**config.mk**
```make
export PLATFORM = asap7
export DESIGN_NAME = sub_adder_16
export DESIGN_NICKNAME = d
export VERILOG_FILES = /design/src/rtl/sub_adder_16.sv
export SDC_FILE = /design/constraint.sdc
export NUM_CORES = 1
export LEC_CHECK = 0
export ABC_AREA = 1
export BUFFER_PORTS_ARGS = -buffer_cell BUFx2_ASAP7_75t_R
export CAP_MARGIN = 15
export CORE_UTILIZATION = 45
export CORNER = TC
export DETAILED_ROUTE_END_ITERATION = 16
export PLACE_DENSITY = 0.7
export SLEW_MARGIN = 5
export SYNTH_ARGS = -nofsm -noshare
export SYNTH_HDL_FRONTEND = slang
export SYNTH_SLANG_ARGS = --single-unit
```
**constraint.sdc**
```tcl
# times in ps, capacitances in fF
create_clock -name clk -period 665 [get_ports clk]
set_clock_uncertainty 10 [all_clocks]
set_input_delay 99.75 -clock clk [delete_from_list [all_inputs] [get_ports clk]]
set_output_delay 99.75 -clock clk [all_outputs]
set_load 1 [all_outputs]
```
**src/rtl/sub_adder_16.sv**
```systemverilog
// sub_adder_16: registered 16-bit carry-lookahead adder/subtractor with carry/borrow and status flags
module sub_adder_16 #(
  parameter int WIDTH = 16
) (
  input  logic             clk,
  input  logic             rst_n,
  input  logic             in_valid,
  input  logic             sub,
  input  logic [WIDTH-1:0] A,
  input  logic [WIDTH-1:0] B,
  output logic [WIDTH:0]   Diff,
  output logic             out_valid,
  output logic             zero,
  output logic             neg,
  output logic             ovf
);
  logic [WIDTH-1:0] bx, g, p, c, s;
  logic [3:0] gg, gp, t;
  logic [4:0] gc;
  logic cout, v;
  // Returns carries c1..c4 of a 4-bit lookahead block; with ci=0, bit 3 is the group generate.
  function automatic logic [3:0] lac4(input logic [3:0] g4, input logic [3:0] p4, input logic ci);
    lac4[0] = g4[0] | (p4[0] & ci);
    lac4[1] = g4[1] | (p4[1] & g4[0]) | (p4[1] & p4[0] & ci);
    lac4[2] = g4[2] | (p4[2] & g4[1]) | (p4[2] & p4[1] & g4[0]) | (p4[2] & p4[1] & p4[0] & ci);
    lac4[3] = g4[3] | (p4[3] & g4[2]) | (p4[3] & p4[2] & g4[1]) | (p4[3] & p4[2] & p4[1] & g4[0])
            | (p4[3] & p4[2] & p4[1] & p4[0] & ci);
  endfunction
  always_comb begin
    t = '0;
    gg = '0;
    gp = '0;
    c = '0;
    bx = B ^ {WIDTH{sub}};
    g = A & bx;
    p = A ^ bx;
    for (int k = 0; k < 4; k++) begin
      t = lac4(g[4*k +: 4], p[4*k +: 4], 1'b0);
      gg[k] = t[3];
      gp[k] = &p[4*k +: 4];
    end
    gc = {lac4(gg, gp, sub), sub};
    for (int k = 0; k < 4; k++) begin
      t = lac4(g[4*k +: 4], p[4*k +: 4], gc[k]);
      c[4*k +: 4] = {t[2:0], gc[k]};
    end
    s = p ^ c;
    cout = gc[4];
    v = c[WIDTH-1] ^ cout;
  end
  always_ff @(posedge clk or negedge rst_n) begin
    if (!rst_n) begin
      Diff <= '0;
      out_valid <= 1'b0;
      zero <= 1'b0;
      neg <= 1'b0;
      ovf <= 1'b0;
    end else begin
      out_valid <= in_valid;
      if (in_valid) begin
        Diff <= {cout ^ sub, s};
        zero <= ~|s;
        neg <= s[WIDTH-1];
        ovf <= v;
      end
    end
  end
endmodule

```
**asap7_excerpts/config.mk**
```make
# Some lines of asap7/config.mk
# A value set with ?= is a default, which the design's own settings replace.
export DONT_USE_CELLS          = *x1p*_ASAP7* *xp*_ASAP7*
export DONT_USE_CELLS          += SDF* ICG*
export IO_PLACER_H             ?= M4
export IO_PLACER_V             ?= M5
export PLACE_DENSITY ?= 0.60
export MIN_ROUTING_LAYER       ?= M2
export MIN_CLK_ROUTING_LAYER   ?= M4
export MAX_ROUTING_LAYER       ?= M7
```
**asap7_excerpts/tech.lef**
```lef
# Some lines of asap7/lef/asap7_tech_1x_201209.lef
LAYER M2
  TYPE ROUTING ;
  DIRECTION HORIZONTAL ;
  WIDTH 0.018 ;
  PITCH 0.045 0.036 ;
END M2
LAYER M3
  TYPE ROUTING ;
  DIRECTION VERTICAL ;
  PITCH 0.036 ;
  WIDTH 0.018 ;
END M3
LAYER M4
  TYPE ROUTING ;
  DIRECTION HORIZONTAL ;
  PITCH 0.048 ;
  WIDTH 0.024 ;
END M4
LAYER M5
  TYPE ROUTING ;
  DIRECTION VERTICAL ;
  PITCH 0.048 ;
  WIDTH 0.024 ;
END M5
LAYER M6
  TYPE ROUTING ;
  DIRECTION HORIZONTAL ;
  PITCH 0.064 ;
  WIDTH 0.032 ;
END M6
LAYER M7
  TYPE ROUTING ;
  DIRECTION VERTICAL ;
  PITCH 0.064 ;
  WIDTH 0.032 ;
  TYPE ROUTING ;
  DIRECTION VERTICAL ;
END M7
# Some lines of asap7/lef/asap7sc7p5t_28_R_1x_220121a.lef
SITE asap7sc7p5t
  CLASS CORE ;
  SIZE 0.054 BY 0.270 ;
END asap7sc7p5t
```
**asap7_excerpts/setRC.tcl**
```tcl
# Some lines of asap7/setRC.tcl
# kohm/um and fF/um, for estimates until the routed wires are extracted.
set_layer_rc -layer M2 -resistance 4.62311E-02 -capacitance 1.84542E-01
set_layer_rc -layer M3 -resistance 3.63251E-02 -capacitance 1.53955E-01
set_layer_rc -layer M4 -resistance 2.03083E-02 -capacitance 1.89434E-01
set_layer_rc -layer M5 -resistance 1.93005E-02 -capacitance 1.71593E-01
set_layer_rc -layer M6 -resistance 1.18619E-02 -capacitance 1.76146E-01
set_layer_rc -layer M7 -resistance 1.25311E-02 -capacitance 1.47030E-01
set_wire_rc -signal -resistance 3.23151E-02 -capacitance 1.73323E-01
set_wire_rc -clock -resistance 5.13971E-02 -capacitance 1.44549E-01
```
**asap7_excerpts/cells.lib**
```liberty
/* An excerpt, not the whole library; the values are those that the flow read. It holds, for a
   selection of cell families, the type with the most instances after synthesis of run 1. It also
   covers part of the worst setup path after layout of run 1. Delay tables are given for some arcs
   of that path, cut to the rows and columns near its slews and loads. Where several tables fit an
   arc's edges, the slowest sets its delay; tables that set no delay on this path are left out. The
   other tables are samples, cut to their first index points. All files have the units and
   conditions of the first. Everything else is left out. */
/* asap7/lib/NLDM/asap7sc7p5t_AO_RVT_TT_nldm_211120.lib.gz */
library (asap7sc7p5t_AO_RVT_TT_nldm_211120) {
  delay_model : table_lookup;
  capacitive_load_unit (1,ff);
  leakage_power_unit : "1pW";
  time_unit : "1ps";
  voltage_unit : "1V";
  input_threshold_pct_fall : 50;
  input_threshold_pct_rise : 50;
  nom_temperature : 25;
  nom_voltage : 0.7;
  output_threshold_pct_fall : 50;
  output_threshold_pct_rise : 50;
  slew_lower_threshold_pct_fall : 10;
  slew_lower_threshold_pct_rise : 10;
  slew_upper_threshold_pct_fall : 90;
  slew_upper_threshold_pct_rise : 90;
  operating_conditions (PVT_0P7V_25C) {
    process : 1;
    temperature : 25;
    voltage : 0.7;
  }
  lu_table_template (delay_template_7x7_x1) {
    variable_1 : input_net_transition;
    variable_2 : total_output_net_capacitance;
  }
  cell (AOI21x1_ASAP7_75t_R) {
    area : 0.11664;
    pin (Y) {
      direction : output;
      function : "(!A1 * !B) + (!A2 * !B)";
      timing () {
        related_pin : "B";
        timing_sense : negative_unate;
        timing_type : combinational;
        when : "(A1 * !A2)";
        cell_rise (delay_template_7x7_x1) {
          index_1 ("10, 20, 40");
          index_2 ("0.36, 0.72, 1.44");
          values ( \
            "10.3047, 11.7541, 14.7002", \
            "13.0771, 14.8806, 17.9231", \
            "16.8376, 19.17, 23.2923" \
          );
        }
      }
    }
    pin (A1) {
      direction : input;
      capacitance : 1.11252;
      rise_capacitance : 1.09883;
      fall_capacitance : 1.11252;
    }
    pin (A2) {
      direction : input;
      capacitance : 0.963289;
      rise_capacitance : 0.963289;
      fall_capacitance : 0.962465;
    }
    pin (B) {
      direction : input;
      capacitance : 1.13437;
      rise_capacitance : 1.13437;
      fall_capacitance : 1.1324;
    }
  }
}
/* asap7/lib/NLDM/asap7sc7p5t_INVBUF_RVT_TT_nldm_220122.lib.gz */
library (asap7sc7p5t_INVBUF_RVT_TT_nldm_211120) {
  cell (INVx1_ASAP7_75t_R) {
    area : 0.04374;
    leakage_power () {
      value : 51.1588;
    }
    pin (Y) {
      direction : output;
      function : "!A";
    }
    pin (A) {
      direction : input;
      capacitance : 0.619928;
      rise_capacitance : 0.619928;
      fall_capacitance : 0.619647;
    }
  }
}
/* asap7/lib/NLDM/asap7sc7p5t_SIMPLE_RVT_TT_nldm_211120.lib.gz */
library (asap7sc7p5t_SIMPLE_RVT_TT_nldm_211120) {
  lu_table_template (delay_template_7x7_x1) {
    variable_1 : input_net_transition;
    variable_2 : total_output_net_capacitance;
  }
  power_lut_template (power_template_7x7_x1) {
    variable_1 : input_transition_time;
    variable_2 : total_output_net_capacitance;
  }
  cell (AND4x1_ASAP7_75t_R) {
    area : 0.10206;
    pin (Y) {
      direction : output;
      function : "(A * B * C * D)";
      timing () {
        related_pin : "A";
        timing_sense : positive_unate;
        timing_type : combinational;
        cell_rise (delay_template_7x7_x1) {
          index_1 ("20, 40, 80, 160");
          index_2 ("0.72, 1.44");
          values ( \
            "30.1695, 34.3027", \
            "35.3455, 39.5415", \
            "42.5399, 46.7576", \
            "53.2209, 57.5079" \
          );
        }
      }
    }
    pin (A) {
      direction : input;
      capacitance : 0.59462;
      rise_capacitance : 0.593463;
      fall_capacitance : 0.59462;
    }
    pin (B) {
      direction : input;
      capacitance : 0.552521;
      rise_capacitance : 0.552521;
      fall_capacitance : 0.541169;
    }
    pin (C) {
      direction : input;
      capacitance : 0.549304;
      rise_capacitance : 0.549304;
      fall_capacitance : 0.53609;
    }
    pin (D) {
      direction : input;
      capacitance : 0.567779;
      rise_capacitance : 0.567779;
      fall_capacitance : 0.554802;
    }
  }
  cell (NAND2x1_ASAP7_75t_R) {
    area : 0.08748;
    leakage_power () {
      value : 91.2355;
    }
    pin (Y) {
      direction : output;
      function : "(!A) + (!B)";
      timing () {
        related_pin : "B";
        timing_sense : negative_unate;
        timing_type : combinational;
        cell_fall (delay_template_7x7_x1) {
          index_1 ("10, 20, 40, 80");
          index_2 ("0.72, 1.44, 2.88, 5.76");
          values ( \
            "8.14373, 10.2745, 14.4145, 22.6994", \
            "10.2158, 13.1088, 17.7457, 25.9856", \
            "12.9037, 16.8992, 23.1671, 32.7547", \
            "15.9811, 21.3879, 30.0204, 43.0511" \
          );
        }
      }
    }
    pin (A) {
      direction : input;
      capacitance : 0.990183;
      rise_capacitance : 0.990183;
      fall_capacitance : 0.953971;
    }
    pin (B) {
      direction : input;
      capacitance : 0.990331;
      rise_capacitance : 0.988843;
      fall_capacitance : 0.990331;
    }
  }
  cell (NOR2x1_ASAP7_75t_R) {
    area : 0.08748;
    leakage_power () {
      value : 82.0628;
    }
    pin (Y) {
      direction : output;
      function : "(!A * !B)";
      internal_power () {
        related_pin : "B";
        rise_power (power_template_7x7_x1) {
          index_1 ("5, 10");
          index_2 ("0.72, 1.44, 2.88");
          values ( \
            "0.228081, 0.232551, 0.235763", \
            "0.22085, 0.227728, 0.229636" \
          );
        }
      }
    }
    pin (A) {
      direction : input;
      capacitance : 1.00136;
      rise_capacitance : 0.963743;
      fall_capacitance : 1.00136;
    }
    pin (B) {
      direction : input;
      capacitance : 1.01718;
      rise_capacitance : 1.01718;
      fall_capacitance : 1.01471;
    }
  }
  cell (NOR3x1_ASAP7_75t_R) {
    area : 0.16038;
    pin (Y) {
      direction : output;
      function : "(!A * !B * !C)";
      timing () {
        related_pin : "C";
        timing_sense : negative_unate;
        timing_type : combinational;
        cell_rise (delay_template_7x7_x1) {
          index_1 ("10, 20");
          index_2 ("0.72, 1.44");
          values ( \
            "13.4877, 16.3987", \
            "15.7965, 18.8082" \
          );
        }
      }
    }
    pin (A) {
      direction : input;
      capacitance : 1.31584;
      rise_capacitance : 1.31584;
      fall_capacitance : 1.31276;
    }
    pin (B) {
      direction : input;
      capacitance : 1.27821;
      rise_capacitance : 1.22697;
      fall_capacitance : 1.27821;
    }
    pin (C) {
      direction : input;
      capacitance : 1.2352;
      rise_capacitance : 1.17855;
      fall_capacitance : 1.2352;
    }
  }
  cell (XOR2x2_ASAP7_75t_R) {
    area : 0.16038;
    leakage_power () {
      value : 239.295;
    }
    pin (Y) {
      direction : output;
      function : "(A * !B) + (!A * B)";
      internal_power () {
        related_pin : "B";
        when : "!A";
        rise_power (power_template_7x7_x1) {
          index_1 ("5, 10, 20");
          index_2 ("1.44, 2.88");
          values ( \
            "0.198059, 0.204253", \
            "0.195256, 0.201792", \
            "0.192468, 0.198288" \
          );
        }
      }
    }
    pin (A) {
      direction : input;
      capacitance : 0.920837;
      rise_capacitance : 0.839147;
      fall_capacitance : 0.920837;
    }
    pin (B) {
      direction : input;
      capacitance : 0.972031;
      rise_capacitance : 0.972031;
      fall_capacitance : 0.964337;
    }
  }
}
```
**After elaboration in Yosys (flattened, before gate mapping)**

Index checks and enable logic that the tools add are counted.
W data, S select, Z words.

- Flip-flop bits (word level): 21
- Word-level logic and storage cells: 135
- Input port bits: 36
- Output and inout port bits: 21

- Reduce and logical (&&, ||, !) cells: 6
- Bitwise logic cells: 124

Operators by type and width:

| cell | count |
|---|---|
| $and A1 B1 Y1 | 72 |
| $xor A16 B16 Y16 | 3 |
| $or A1 B1 Y1 | 46 |
| $and A16 B16 Y16 | 1 |
| $reduce_and A4 Y1 | 4 |
| $reduce_or A16 Y1 | 1 |
| $xor A1 B1 Y1 | 2 |
| $logic_not A1 Y1 | 1 |

**Logic depth before layout (Yosys ltp)**

Gate-level depths: netlist of run 1.

- Depth after elaboration: 15
- Mapped depth: 20
- Depth with buffers taken out: 18

**Least setup slack after synthesis of run 1**

OpenSTA, ideal clock, no wires.

- Path kind: input port to flip-flop
- Start: in sub
- End: reg zero
- Data arrival time: 476.3 ps
- Stages on the path: 18
- Buffers on the path: 2
- Slack: 155.8 ps
- Library setup time: 23.0 ps
- Cells stage by stage: BUFx12f BUFx12f XNOR2x1 NAND2x1 AOI21x1 OAI21x1 INVx2 OAI21x1 FAx1 AND4x1 NAND2x1 AOI21x1 NAND3x1 NOR3x1 NAND3x1 NOR2x1 NAND3x1 OAI21x1

- Word-level cells in the longest chain between the ends: 15
- Elaborated cells between the ends (all ways): 108
- Those cells by class: 103 x bitwise; 5 x reduce/logical

Ends and longest elaborated chain:

| what | RTL line | source |
|---|---|---|
| start: declaration | 8 | `input logic sub,` |
| $xor A16 B16 Y16 | 34 | `bx = B ^ {WIDTH{sub}};` |
| $xor A16 B16 Y16 or $and A16 B16 Y16 (tied branches) | 36, 35 |  |
| $and A1 B1 Y1 | - |  |
| $or A1 B1 Y1 or $and A1 B1 Y1 (tied branches) (2 in a row) | - |  |
| $or A1 B1 Y1 | 26 | `lac4[3] = g4[3] \| (p4[3] & g4[2]) \| (p4[3] & p4[2] & g4[1]) \| (p4[3] & p4[2] & p4[1] & g4[0])` |
| $and A1 B1 Y1 | 25 | `lac4[2] = g4[2] \| (p4[2] & g4[1]) \| (p4[2] & p4[1] & g4[0]) \| (p4[2] & p4[1] & p4[0] & ci);` |
| $or A1 B1 Y1 (3 in a row) | 25 |  |
| $and A1 B1 Y1, on equally long branches | 23, 24, 25 |  |
| $or A1 B1 Y1, on equally long branches | 23, 24, 25 |  |
| $xor A16 B16 Y16 (*) | 47 | `s = p ^ c;` |
| $reduce_or A16 Y1 (*) | 62 | `zero <= ~\|s;` |
| $logic_not A1 Y1 (*) | 62 |  |
| end signal: assignment | 62 |  |
| end: declaration | 13 | `output logic zero,` |

Every way passes the cells marked *; elsewhere a longest branch is shown, timed or not.
A chain may end at the register's enable or synchronous reset.

**Worst setup path after layout of run 1**

Ends and elaborated chain as after synthesis.

**Cells and area after synthesis of run 1, for the excerpt's cell types**

Cells by type:

| cell | count | total area (µm²) |
|---|---|---|
| INVx1 | 41 | 1.793 |
| NOR2x1 | 39 | 3.412 |
| XOR2x2 | 29 | 4.651 |
| NAND2x1 | 26 | 2.274 |
| AOI21x1 | 12 | 1.400 |
| NOR3x1 | 1 | 0.160 |
| AND4x1 | 1 | 0.102 |
| other types (21) | 99 | 17.277 |
| all cells | 248 | 31.070 |

**Worst setup path after layout of run 1, arc by arc**

With extracted wires. A load is pins plus wire; the timer also models wire resistance, so a delay can differ from the table's value at that load.

- Path kind: input port to flip-flop
- Arrival at the input port: 99.8 ps

Arcs:

| cell | arc | edges | input wire delay (ps) | input slew (ps) | fanout | load capacitance (fF) | arc delay (ps) | output arrival (ps) |
|---|---|---|---|---|---|---|---|---|
| BUFx2 | A -> Y | rise -> rise | 0.0 | 0.1 | 19 | 20.27 | 52.4 | 152.2 |
| XNOR2x2 | A -> Y | rise -> fall | 3.7 | 98.4 | 2 | 2.10 | 53.4 | 209.3 |
| NAND2x1 | B -> Y | fall -> rise | 0.2 | 15.8 | 3 | 3.78 | 24.6 | 234.1 |
| NAND2x1 | B -> Y | rise -> fall | 0.3 | 41.2 | 2 | 2.34 | 20.9 | 255.2 |
| NOR2x1 | B -> Y | fall -> rise | 0.2 | 25.4 | 2 | 2.38 | 21.0 | 276.4 |
| NAND2x1 | B -> Y | rise -> fall | 0.3 | 28.3 | 1 | 1.14 | 13.2 | 289.9 |
| NOR2x1 | B -> Y | fall -> rise | 0.1 | 15.1 | 1 | 2.10 | 16.9 | 306.9 |
| NAND2x2 | B -> Y | rise -> fall | 0.2 | 24.4 | 2 | 2.10 | 12.3 | 319.4 |
| NAND2x1 | B -> Y | fall -> rise | 0.2 | 17.6 | 1 | 1.60 | 16.5 | 336.1 |
| FAx1 | CI -> SN | rise -> rise | 0.1 | 22.9 | 2 | 2.10 | 64.0 | 400.2 |
| AND4x1 | A -> Y | rise -> rise | 0.3 | 70.4 | 1 | 1.05 | 42.7 | 443.2 |
| NAND2x1 | B -> Y | rise -> fall | 0.1 | 18.4 | 1 | 1.24 | 11.8 | 455.1 |
| AOI21x1 | B -> Y | fall -> rise | 0.1 | 13.6 | 1 | 1.33 | 15.4 | 470.6 |
| NAND3x1 | A -> Y | rise -> fall | 0.1 | 20.4 | 1 | 1.35 | 13.0 | 483.6 |
| NOR3x1 | C -> Y | fall -> rise | 0.2 | 16.3 | 1 | 1.39 | 17.7 | 501.5 |
| NAND3x1 | A -> Y | rise -> fall | 0.1 | 20.7 | 1 | 1.05 | 11.9 | 513.5 |
| NOR2x1 | B -> Y | fall -> rise | 0.1 | 14.7 | 1 | 1.28 | 13.4 | 527.0 |
| NAND3x1 | C -> Y | rise -> fall | 0.1 | 16.9 | 1 | 0.99 | 12.2 | 539.3 |
| OAI21x1 | A2 -> Y | fall -> rise | 0.1 | 17.0 | 1 | 0.61 | 13.0 | 552.3 |

- Data arrival time: 552.3 ps
- Required time: 682.8 ps
- Slack: 130.5 ps

==> out/qor.yml, run 1 <==
place:
  place_ws_ps: 75.8
  dp_hpwl_um: 459
  port_buffers: 56
  place.gp.congestion: 0.518
timing:
  worst_pin_slew_ps: 116
  period_needed_ps: 535
  fmax_mhz: 1870
  finalCritPeriodShare_pct: 80.4
  rsz0062_at_grt: "no"
  tns_ps: 0
  slew_headroom_pct: 63.8
  setup_violations: 0
  final_max_slew_viol_count: 0
  hold_violations: 0
  fin_ws_ps: 130
clock_network:
  htree_levels: 1
  cts_buffers: 3
  cts-root-buf: "BUFx2"
  clk_path_buf_depth: 2
  cts.sinks: 20
  cts_setup_buffers: 0
  path_clk_slew_ps: 31
  cts_hold_buf: 0
  clk_latency_ps: 45
  cts_tree: "built"
  cts_resized: 0
setup_path:
  critPathKind: "primary input to register"
  cp.arrival_ps: 552
  critical_path.startpoint_type: "primary input"
  crit_path_end_kind: "register"
  worstPathRequired_ps: 683
  cp_max_fo: 19
final_layout:
  area_growth_pct: 19.5
  ff_latch_area_um2: 7.58
  nets: 361
  drive_gt1_share_pct: 35.0
  num-fill-cells: 405
  diodes: 0
  multi_input_area_um2: 20.7
  fin_util_pct: 55.5
run_status:
  status: "finished clean"
power:
  p_leak_nw: 23.1
  clkPwrFrac_pct: 9.8
  p_seq_share_pct: 29.1
  netSwitchingFraction_pct: 40.5
  p_comb_share_pct: 61.2
  power_density_nw_per_um2: 4030
  peakVddDrop_v: 0.000743
  switchingPower_w: 0.0000605
  intPower_w: 0.0000891
grt:
  grt_max_degree: 28
  grt_pass1_wl_um: 870
  grt_pass1_vias: 2117
  overflow: 0
  grt_use_total_pct: 6.09
die:
  ios: 57
  core_area_um2: 66.9
  initial_core_util_pct: 46.4
  row_count: 30
  die_area_um2: 106
  die_x_um: 10.3
  dieHeight_um: 10.3
detailed_routing:
  dr.pass1.iters: 4
  ant_nets: 0
  initialDrtViolationCount: 36
  totalWireLength_um: 504
  num_vias: 2040
  wl_per_cell_um: 1.33
  route.detailed.drc: 0
  viasPerCell: 5.37
logic_synthesis:
  ys_seq_elements: 20
  yosysTopAreaCell: "DFFASRHQNx1"
  yosysSeqAreaShare_pct: 24.4
  syn_area_per_cell_um2: 0.125
  syn_area_um2: 31.1
  synth_adder_area_share_pct: 2.39
  synthTopCellsByArea: "DFFASRHQNx1 24%, XOR2x2 15%, NOR2x1 11%, NAND2x1 7.3%, INVx1 5.8%"
  ys_types: 28
  synth_comb_area_leader: "simple AND/OR/NAND/NOR gates"
  synthSimpleGateAreaFrac_pct: 24.7
  synth_compound_area_share_pct: 15.5
  yosysWarnings: 1
  netlist_instances: 248
  synth_top_area_share_pct: 24.4
  synth_xor_area_share_pct: 24.1
run:
  cap_viol_max_count: 0
min_path:
  hold_class: "primary input to async pin"
## power groups by stage
stage	Combinational, W	Clock, W	Sequential [W]
floorplan	0.0000729	0	0.0000442
detailed placement	0.0000927	0	0.0000446
finish	0.0000915	0.0000146	0.0000435
global placement	0.0000919	0	0.0000445
CTS	0.0000928	0.0000148	0.0000436
global route	0.0000972	0.0000158	0.0000439
## flip-flops by register name, summed over array words and instances, names as in the netlist
register   cells
ovf            1
zero           1
Diff          17
out_valid      1
## Yosys cell counts
master       count
INVx1           41
NOR2x1          39
XOR2x2          29
NAND2x1         26
DFFASRHQNx1     20
AO21x1          19
AOI21x1         12
OAI21x1         10
XNOR2x2         10
AND2x2           7
NAND3x1          5
BUFx2            4
XOR2x1           4
FAx1             3
XNOR2x1          3
BUFx12f          2
INVx2            2
OA21x2           2
AND3x1           1
AND4x1           1
AO21x2           1
AO221x1          1
AO22x1           1
MAJx2            1
NAND2x2          1
NOR3x1           1
OR3x1            1
TIEHIx1          1
## cell usage in the layout (no fill, tap or decap), types with 2 or more instances in the layout
master	count
BUFx2	59
INVx1	41
NOR2x1	39
XOR2x2	29
NAND2x1	26
DFFASRHQNx1	20
TIEHIx1	20
AO21x1	19
AOI21x1	12
OAI21x1	10
XNOR2x2	10
AND2x2	7
NAND3x1	5
XOR2x1	4
XNOR2x1	3
FAx1	3
INVx2	2
OA21x2	2
## per-stage QoR
stage / std cells / power [W] / hold WS, ps / area (um2)
6_report: 380 / 0.000150 / 48.7 / 37.1
5_1_grt: 380 / 0.000157 / 47.9 / 37.1
4_1_cts: 380 / 0.000151 / 49.5 / 37.1
3_5_place_dp: 377 / 0.000137 / 58.5 / 36.9
3_3_place_gp: 377 / 0.000136 / 57.9 / 36.9
2_1_floorplan: 267 / 0.000117 / 59.5 / 31.9
## path summary, 6_finish.rpt
path,start,end,slack (ps),cells after the start
worst min-delay path,rst_n,Diff[8],49,1
max in group asynchronous,rst_n,zero,572,1
min in group clk,Diff[16],Diff[16],57,3
worst max register to register,Diff[16],Diff[16],535,3
worst min register to register,Diff[16],Diff[16],57,3
worst max-delay path,sub,zero,130,19
## routing by layer
metal | up-vias | wire length (um) | track usage (%)
M3 | 110 | 246 | 12.6
M6 | 0 | 0 | 0
M2 | 1037 | 181 | 12.4
M5 | 0 | 29 | 2.80
M7 | - | 0 | 0
M1 | 864 | - | -
M4 | 29 | 46 | 1.80
## final cells by class
class | count | area share, %
multi-input combinational | 178 | 55.8
sequential | 20 | 20.4
timing repair buffer | 56 | 11.0
inverter | 43 | 5.14
tie | 20 | 2.36
clock buffer | 3 | 0.589
tap | 60 | 4.71
## cells by family (layout without fill, tap and decap cells)
group | after synthesis | in the layout
adders and majority gates | 4 | 4
AOI/OAI and AO/OA | 46 | 46
and+or+nand+nor | 82 | 82
xor gates and xnor gates | 46 | 46
other | 1 | 20
DFF | 20 | 20
buffers and inverters | 49 | 102
## critical path, cell delays in order
cell	delay, ps
BUFx2	52
XNOR2x2	53
NAND2x1	25
NAND2x1	21
NOR2x1	21
NAND2x1	13
NOR2x1	17
NAND2x2	12
NAND2x1	17
FAx1	64
AND4x1	43
NAND2x1	12
AOI21x1	15
NAND3x1	13
NOR3x1	18
NAND3x1	12
NOR2x1	13
NAND3x1	12
OAI21x1	13
(Power assumes the default switching activity.)
==> run 2, diff against run 1 <==
Clock period 665 ps to 530 ps, I/O delays scaled along.
==> run 2 against run 1 <==
Net effect: clock-buffer cell count is 1 higher; non-clock buffer count rose by 8; cell area grew 2.4%; critical endpoint unchanged; combinational power rose by 31%; sequential power grew 26%; sequential share of layout area is 0.47 points lower; largest cell class unchanged; die area unchanged; final cell count up 2.4%; flip-flop and latch count stayed put.
==> out/qor.yml, run 2 (same netlist as run 1, synthesis figures left out) <==
setup_path:
  cp.arrival_ps: 499  # -54 ps
  crit_path_end_kind: "register"
  reg2reg_depth: 3  # unchanged
  r2r_end: "Diff[16]"
  r2r_start: "Diff[16]"
  path_cells: "BUFx2, XOR2x2, XOR2x2, NOR2x1, NAND2x1, NOR2x1, NAND2x2, NAND2x1, FAx1, AND4x1, NAND2x1, AOI21x1, NAND3x1, NOR3x1, NAND3x1, NOR2x1, NAND3x1, OAI21x1"
  crit_slowest_cell: "XOR2x2"
  critPathKind: "primary input to register"
  cp_max_fo: 15  # -4
  worstPathRequired_ps: 549  # -134 ps
  slowest_delay_ps: 50  # -14 ps
  critical_path.startpoint_type: "primary input"
  ff2ff_setup_slack_ps: 399  # -136 ps
final_layout:
  top_register: "Diff"
  drive_gt1_share_pct: 36.8  # +1.8 points
  nets: 369  # +2.2%
  diodes: 0  # unchanged
  fin_util_pct: 56.8  # +1.3 points
  layout_common_cells: "59 x BUFx2, 41 x INVx1, 39 x NOR2x1, 29 x XOR2x2, 26 x NAND2x1"
  largest_reg_flops: 17  # unchanged
  final_common_cell: "BUFx2"
  num-fill-cells: 397  # -2.0%
  area_growth_pct: 22.3
detailed_routing:
  ant_nets: 0  # unchanged
  highest_layer: "M5"
  wl_per_cell_um: 1.31  # -1.3%
  totalWireLength_um: 509  # +0.99%
  route.detailed.drc: 0  # unchanged
  m3WireLength_um: 252  # +2.4%
  m2_length_um: 196  # +8.3%
  num_vias: 2078  # +1.9%
  dr.pass1.iters: 3  # -1
  viasPerCell: 5.34  # -0.49%
  m4_length_um: 32  # -30%
  initialDrtViolationCount: 17  # -53%
clock_network:
  cts_tree: "built"
  cts_setup_buffers: 0  # unchanged
  cts_hold_buf: 0  # unchanged
  path_clk_slew_ps: 33  # +2 ps
  cts_resized: 0  # unchanged
  clk_latency_ps: 46  # about the same
  htree_levels: 1  # unchanged
  cts.sinks: 20  # unchanged
  cts_buffers: 3  # unchanged
  cts-root-buf: "BUFx2"
  clk_path_buf_depth: 2  # unchanged
grt:
  grt_max_degree: 28  # unchanged
  overflow: 0  # unchanged
  grt_pass1_vias: 2126  # +0.43%
  grt_pass1_wl_um: 884  # +1.6%
  grt_use_total_pct: 6.15  # +0.068 points
timing:
  fmax_mhz: 2080
  slew_headroom_pct: 64.1  # +0.32 points
  fin_ws_ps: 50.2  # -80.3 ps
  period_needed_ps: 480
  tns_ps: 0  # unchanged
  worst_pin_slew_ps: 115  # -1.03 ps
  setup_violations: 0  # unchanged
  hold_violations: 0  # unchanged
  finalCritPeriodShare_pct: 90.5
  rsz0062_at_grt: "no"
  final_max_slew_viol_count: 0  # unchanged
die:
  die_area_um2: 106  # unchanged
  ios: 57  # unchanged
  dieHeight_um: 10.3  # unchanged
  die_x_um: 10.3  # unchanged
  initial_core_util_pct: 46.4  # unchanged
  row_count: 30  # unchanged
  core_area_um2: 66.9  # unchanged
place:
  port_buffers: 56  # unchanged
  place_ws_ps: -3.10  # -78.9 ps
  place.gp.congestion: 0.520  # +0.29%
  dp_hpwl_um: 468  # +1.9%
run_status:
  status: "finished clean"
run:
  cap_viol_max_count: 0  # unchanged
power:
  p_leak_nw: 24.2  # +4.8%
  peakVddDrop_v: 0.00109  # +46%
  power_density_nw_per_um2: 5260  # +31%
min_path:
  hold_class: "primary input to async pin"
-- run 2: cell count changes in the layout (fill, tap and decap cells not counted), sizes merged --
cell and change:
BUF +9
-- run 2: how the worst max path moves through the flow --
stage / start / endpoint / cells after the start
after floorplan: sub / zero / 18
after detailed placement: sub / zero / 18
after global placement: sub / zero / 18
after global routing: sub / zero / 18
final: sub / zero / 18
after CTS: sub / zero / 18
-- run 2: area by class of cell --
class	instances	area (um2)	share of cell area [%]
Multi-Input combinational cell	178	20.7	54.5
Sequential cell	20	7.58	19.9
Timing Repair Buffer	64	4.78	12.6
Inverter	43	1.91	5.02
Tap cell	60	1.75	4.60
Tie cell	20	0.875	2.30
Clock buffer	4	0.394	1.04
-- run 2: routing by layer --
layer,GRT usage (%),vias up
M1,-,881
M2,12.8,1085
M3,12.9,83
M4,1.42,29
M5,2.69,0
M6,0,0
M7,0,-
-- run 2: metrics by stage --
step | std cells | total power (W) | hold WS, ps | cell area [um2]
CTS | 389 | 0.000202 | 28.4 | 38.0
detailed placement | 385 | 0.000177 | 58.3 | 37.6
finish | 389 | 0.000200 | 26.3 | 38.0
floorplan | 267 | 0.000147 | 48.3 | 31.9
global placement | 385 | 0.000176 | 57.9 | 37.6
global route | 389 | 0.000209 | 25.7 | 38.0
-- run 2: report_power, final --
group,total [W],internal (W),switching (W)
registers,0.0000547,0.0000509,0.00000379
clock network,0.0000254,0.0000122,0.0000133
logic,0.000120,0.0000588,0.0000610
-- run 2: critical path, delay by kind of cell --
family	cells	cell delay (ps)
simple gates	12	208
xor+xnor	2	87
fa+ha+maj	1	49
buf+inv	1	42
compound gates	2	29
==> run 3, diff against run 2 <==
Settings changed: ABC_AREA 1 to default, BUFFER_PORTS_ARGS -buffer_cell BUFx2_ASAP7_75t_R to -buffer_cell BUFx3_ASAP7_75t_R, PLACE_DENSITY 0.7 to 0.69.
==> run 3 against run 2 <==
Net effect: fmax down 2.9%; worst setup slack worse by 14 ps; core utilization up 3.4 points; via count up 31%; power up 5.9%; critical path depth down 1; critical path type unchanged; critical endpoint unchanged; largest cell class unchanged; highest routed layer unchanged.
==> out/qor.yml, run 3 <==
run_status:
  status: "finished clean"
clock_network:
  path_clk_slew_ps: 33  # about the same
  cts_hold_buf: 0  # unchanged
  cts-root-buf: "BUFx2"
  cts_buffers: 3  # unchanged
  cts_setup_buffers: 0  # unchanged
  cts.sinks: 20  # unchanged
  htree_levels: 1  # unchanged
  cts_resized: 0  # unchanged
  clk_path_buf_depth: 2  # unchanged
  clk_latency_ps: 46  # about the same
  cts_tree: "built"
final_layout:
  final_area_um2: 45.8  # +20%
  final_cell_count_no_fill: 456  # +17%
  largest_reg_flops: 17  # unchanged
  area_growth_pct: 29.3
  layout_common_cells: "94 x BUFx3, 47 x INVx1, 24 x AO21x1, 22 x XNOR2x2"
  final_common_cell: "BUFx3"
  drive_gt1_share_pct: 50.5  # +14 points
  num-fill-cells: 448  # +13%
  top_register: "Diff"
  diodes: 0  # unchanged
  nets: 432  # +17%
power:
  peakVddDrop_v: 0.00141  # +29%
  power_density_nw_per_um2: 4630  # -12%
  p_leak_nw: 33.7  # +39%
die:
  dieHeight_um: 10.9  # +5.4%
  die_x_um: 10.9  # +5.4%
  ios: 57  # unchanged
  initial_core_util_pct: 46.5  # +0.10 points
  die_area_um2: 118  # +11%
  row_count: 32  # +6.7%
  core_area_um2: 76.0  # +14%
timing:
  tns_ps: 0  # unchanged
  hold_violations: 0  # unchanged
  worst_pin_slew_ps: 104  # -11.2 ps
  rsz0062_at_grt: "no"
  finalCritPeriodShare_pct: 93.3  # +2.7 points
  slew_headroom_pct: 67.6  # +3.5 points
  period_needed_ps: 494  # +14.4 ps
  fmax_mhz: 2020  # -2.9%
  fin_ws_ps: 35.8  # -14.4 ps
  final_max_slew_viol_count: 0  # unchanged
  whs_ps: 19.1  # -7.21 ps
  setup_violations: 0  # unchanged
setup_path:
  worstSetupStartpoint: "sub"
  critical_path.startpoint_type: "primary input"
  crit_slowest_cell: "AND5x1"
  worstPathRequired_ps: 550  # about the same
  critPathKind: "primary input to register"
  slowest_delay_ps: 43  # -7 ps
  r2r_end: "zero"
  ff2ff_setup_slack_ps: 392  # -7 ps
  cp.arrival_ps: 514  # +15 ps
  reg2reg_depth: 2  # -1
  path_cells: "BUFx3, INVx1, BUFx6f, AND3x1, AO21x2, NAND3x2, NOR3x2, OA21x2, OR2x2, FAx1, XNOR2x2, XNOR2x2, OR3x1, OR5x1, INVx1, AND5x1, AO31x2"
  crit_path_end_kind: "register"
  r2r_start: "zero"
  cp_max_fo: 7  # -8
min_path:
  hold_class: "primary input to async pin"
logic_synthesis:
  syn_area_per_cell_um2: 0.124  # -1.2%
  netlist_instances: 286  # +15%
  ys_types: 40  # +43%
  async_flop_share_pct: 100  # unchanged
  synth_common_cells: "48 x INVx1, 25 x AO21x1, 22 x XNOR2x2"
  yosysSeqAreaShare_pct: 21.4  # -3.0 points
  yosysTopAreaCell: "DFFASRHQNx1"
  ys_seq_elements: 20  # unchanged
  syn_area_um2: 35.4  # +14%
  post-synth-top-count-cell: "INVx1"
  synthTopCellsByArea: "DFFASRHQNx1 21%, XNOR2x2 10%, XOR2x2 6.8%, AO21x1 6.2%, INVx1 5.9%"
  yosysWarnings: 1  # unchanged
  synth_top_area_share_pct: 21.4  # -3.0 points
  synth-main-ff-cell: "DFFASRHQNx1"
grt:
  overflow: 0  # unchanged
  grt_use_total_pct: 7.02  # +0.86 points
  grt_max_degree: 35  # +25%
  grt_pass1_wl_mm: 1.13  # +28%
  grt_pass1_vias: 2663  # +25%
place:
  dp_hpwl_um: 594  # +27%
  placed_cells: 452  # +17%
  port_buffers: 56  # unchanged
  placed_area_um2: 45.4  # +21%
  place.gp.congestion: 0.523  # +0.56%
  place_ws_ps: -12.6  # -9.45 ps
detailed_routing:
  totalWireLength_um: 666  # +31%
  initialDrtViolationCount: 87  # +70
  viasPerCell: 5.98  # +12%
  route.detailed.drc: 0  # unchanged
  wl_per_cell_um: 1.46  # +12%
  ant_nets: 0  # unchanged
  num_vias: 2725  # +31%
  dr.pass1.iters: 3  # unchanged
run:
  cap_viol_max_count: 0  # unchanged
run 3: cell types whose count changed after synthesis, moves of 12 or more:
cell	before	now
NOR2x1	39	16
OA211x2	0	12
OA21x2	2	17
XNOR2x2	10	22
XOR2x2	29	15
run 3: worst max path at each step:
stage	depth (start not counted)	endpoint
6_report	17	zero
3_5_place_dp	17	zero
2_1_floorplan	16	zero
3_3_place_gp	16	zero
5_1_grt	17	zero
4_1_cts	17	zero
run 3: power by group:
group | switching (W) | leakage [nW] | internal (W)
clock network | 0.0000130 | 0.443 | 0.0000122
logic | 0.0000565 | 29.6 | 0.0000743
registers | 0.00000484 | 3.61 | 0.0000511
run 3: cell type report:
type                       count  area, um2  share of cell area, %
tap                           64       1.87                   4.08
tie                           20      0.875                   1.91
multi-input combinational    204       24.4                   53.4
timing repair buffer          96       8.51                   18.6
clock buffer                   4      0.394                  0.860
inverter                      48       2.11                   4.62
sequential                    20       7.58                   16.6
run 3: cells by family after synthesis:
logic type / Yosys count / synth area share, %
AO/OA/AOI/OAI: 86 / 28.2
buffers and inverters: 61 / 9.48
AND/OR/NAND/NOR: 72 / 19.8
XOR/XNOR: 39 / 17.8
flip-flops: 20 / 21.4
other: 1 / 0.124
adder cells (fa/ha/maj): 7 / 3.21
run 3: through the flow:
stage,util [%],total power [W]
finish,60.2,0.000212
global route,60.2,0.000221
CTS,60.2,0.000214
detailed placement,59.7,0.000189
global placement,59.7,0.000188
floorplan,-,0.000146
run 3: layer usage:
metal	part of all wire (%)	vias to the layer above	track usage [%]	wire, um
M1	-	1136	-	-
M4	9.2	24	2.34	61
M2	40	1449	15.6	265
M5	3.0	0	1.94	20
M3	48	116	14.2	319
M7	0	-	0	0
M6	0	0	0	0
run 3: critical path: cells and delay by family:
kind / cells / cell delay, ps
compound gates: 3 / 80
xor+xnor: 2 / 69
fa+ha+maj: 1 / 24
buf+inv: 4 / 70
simple gates: 7 / 189
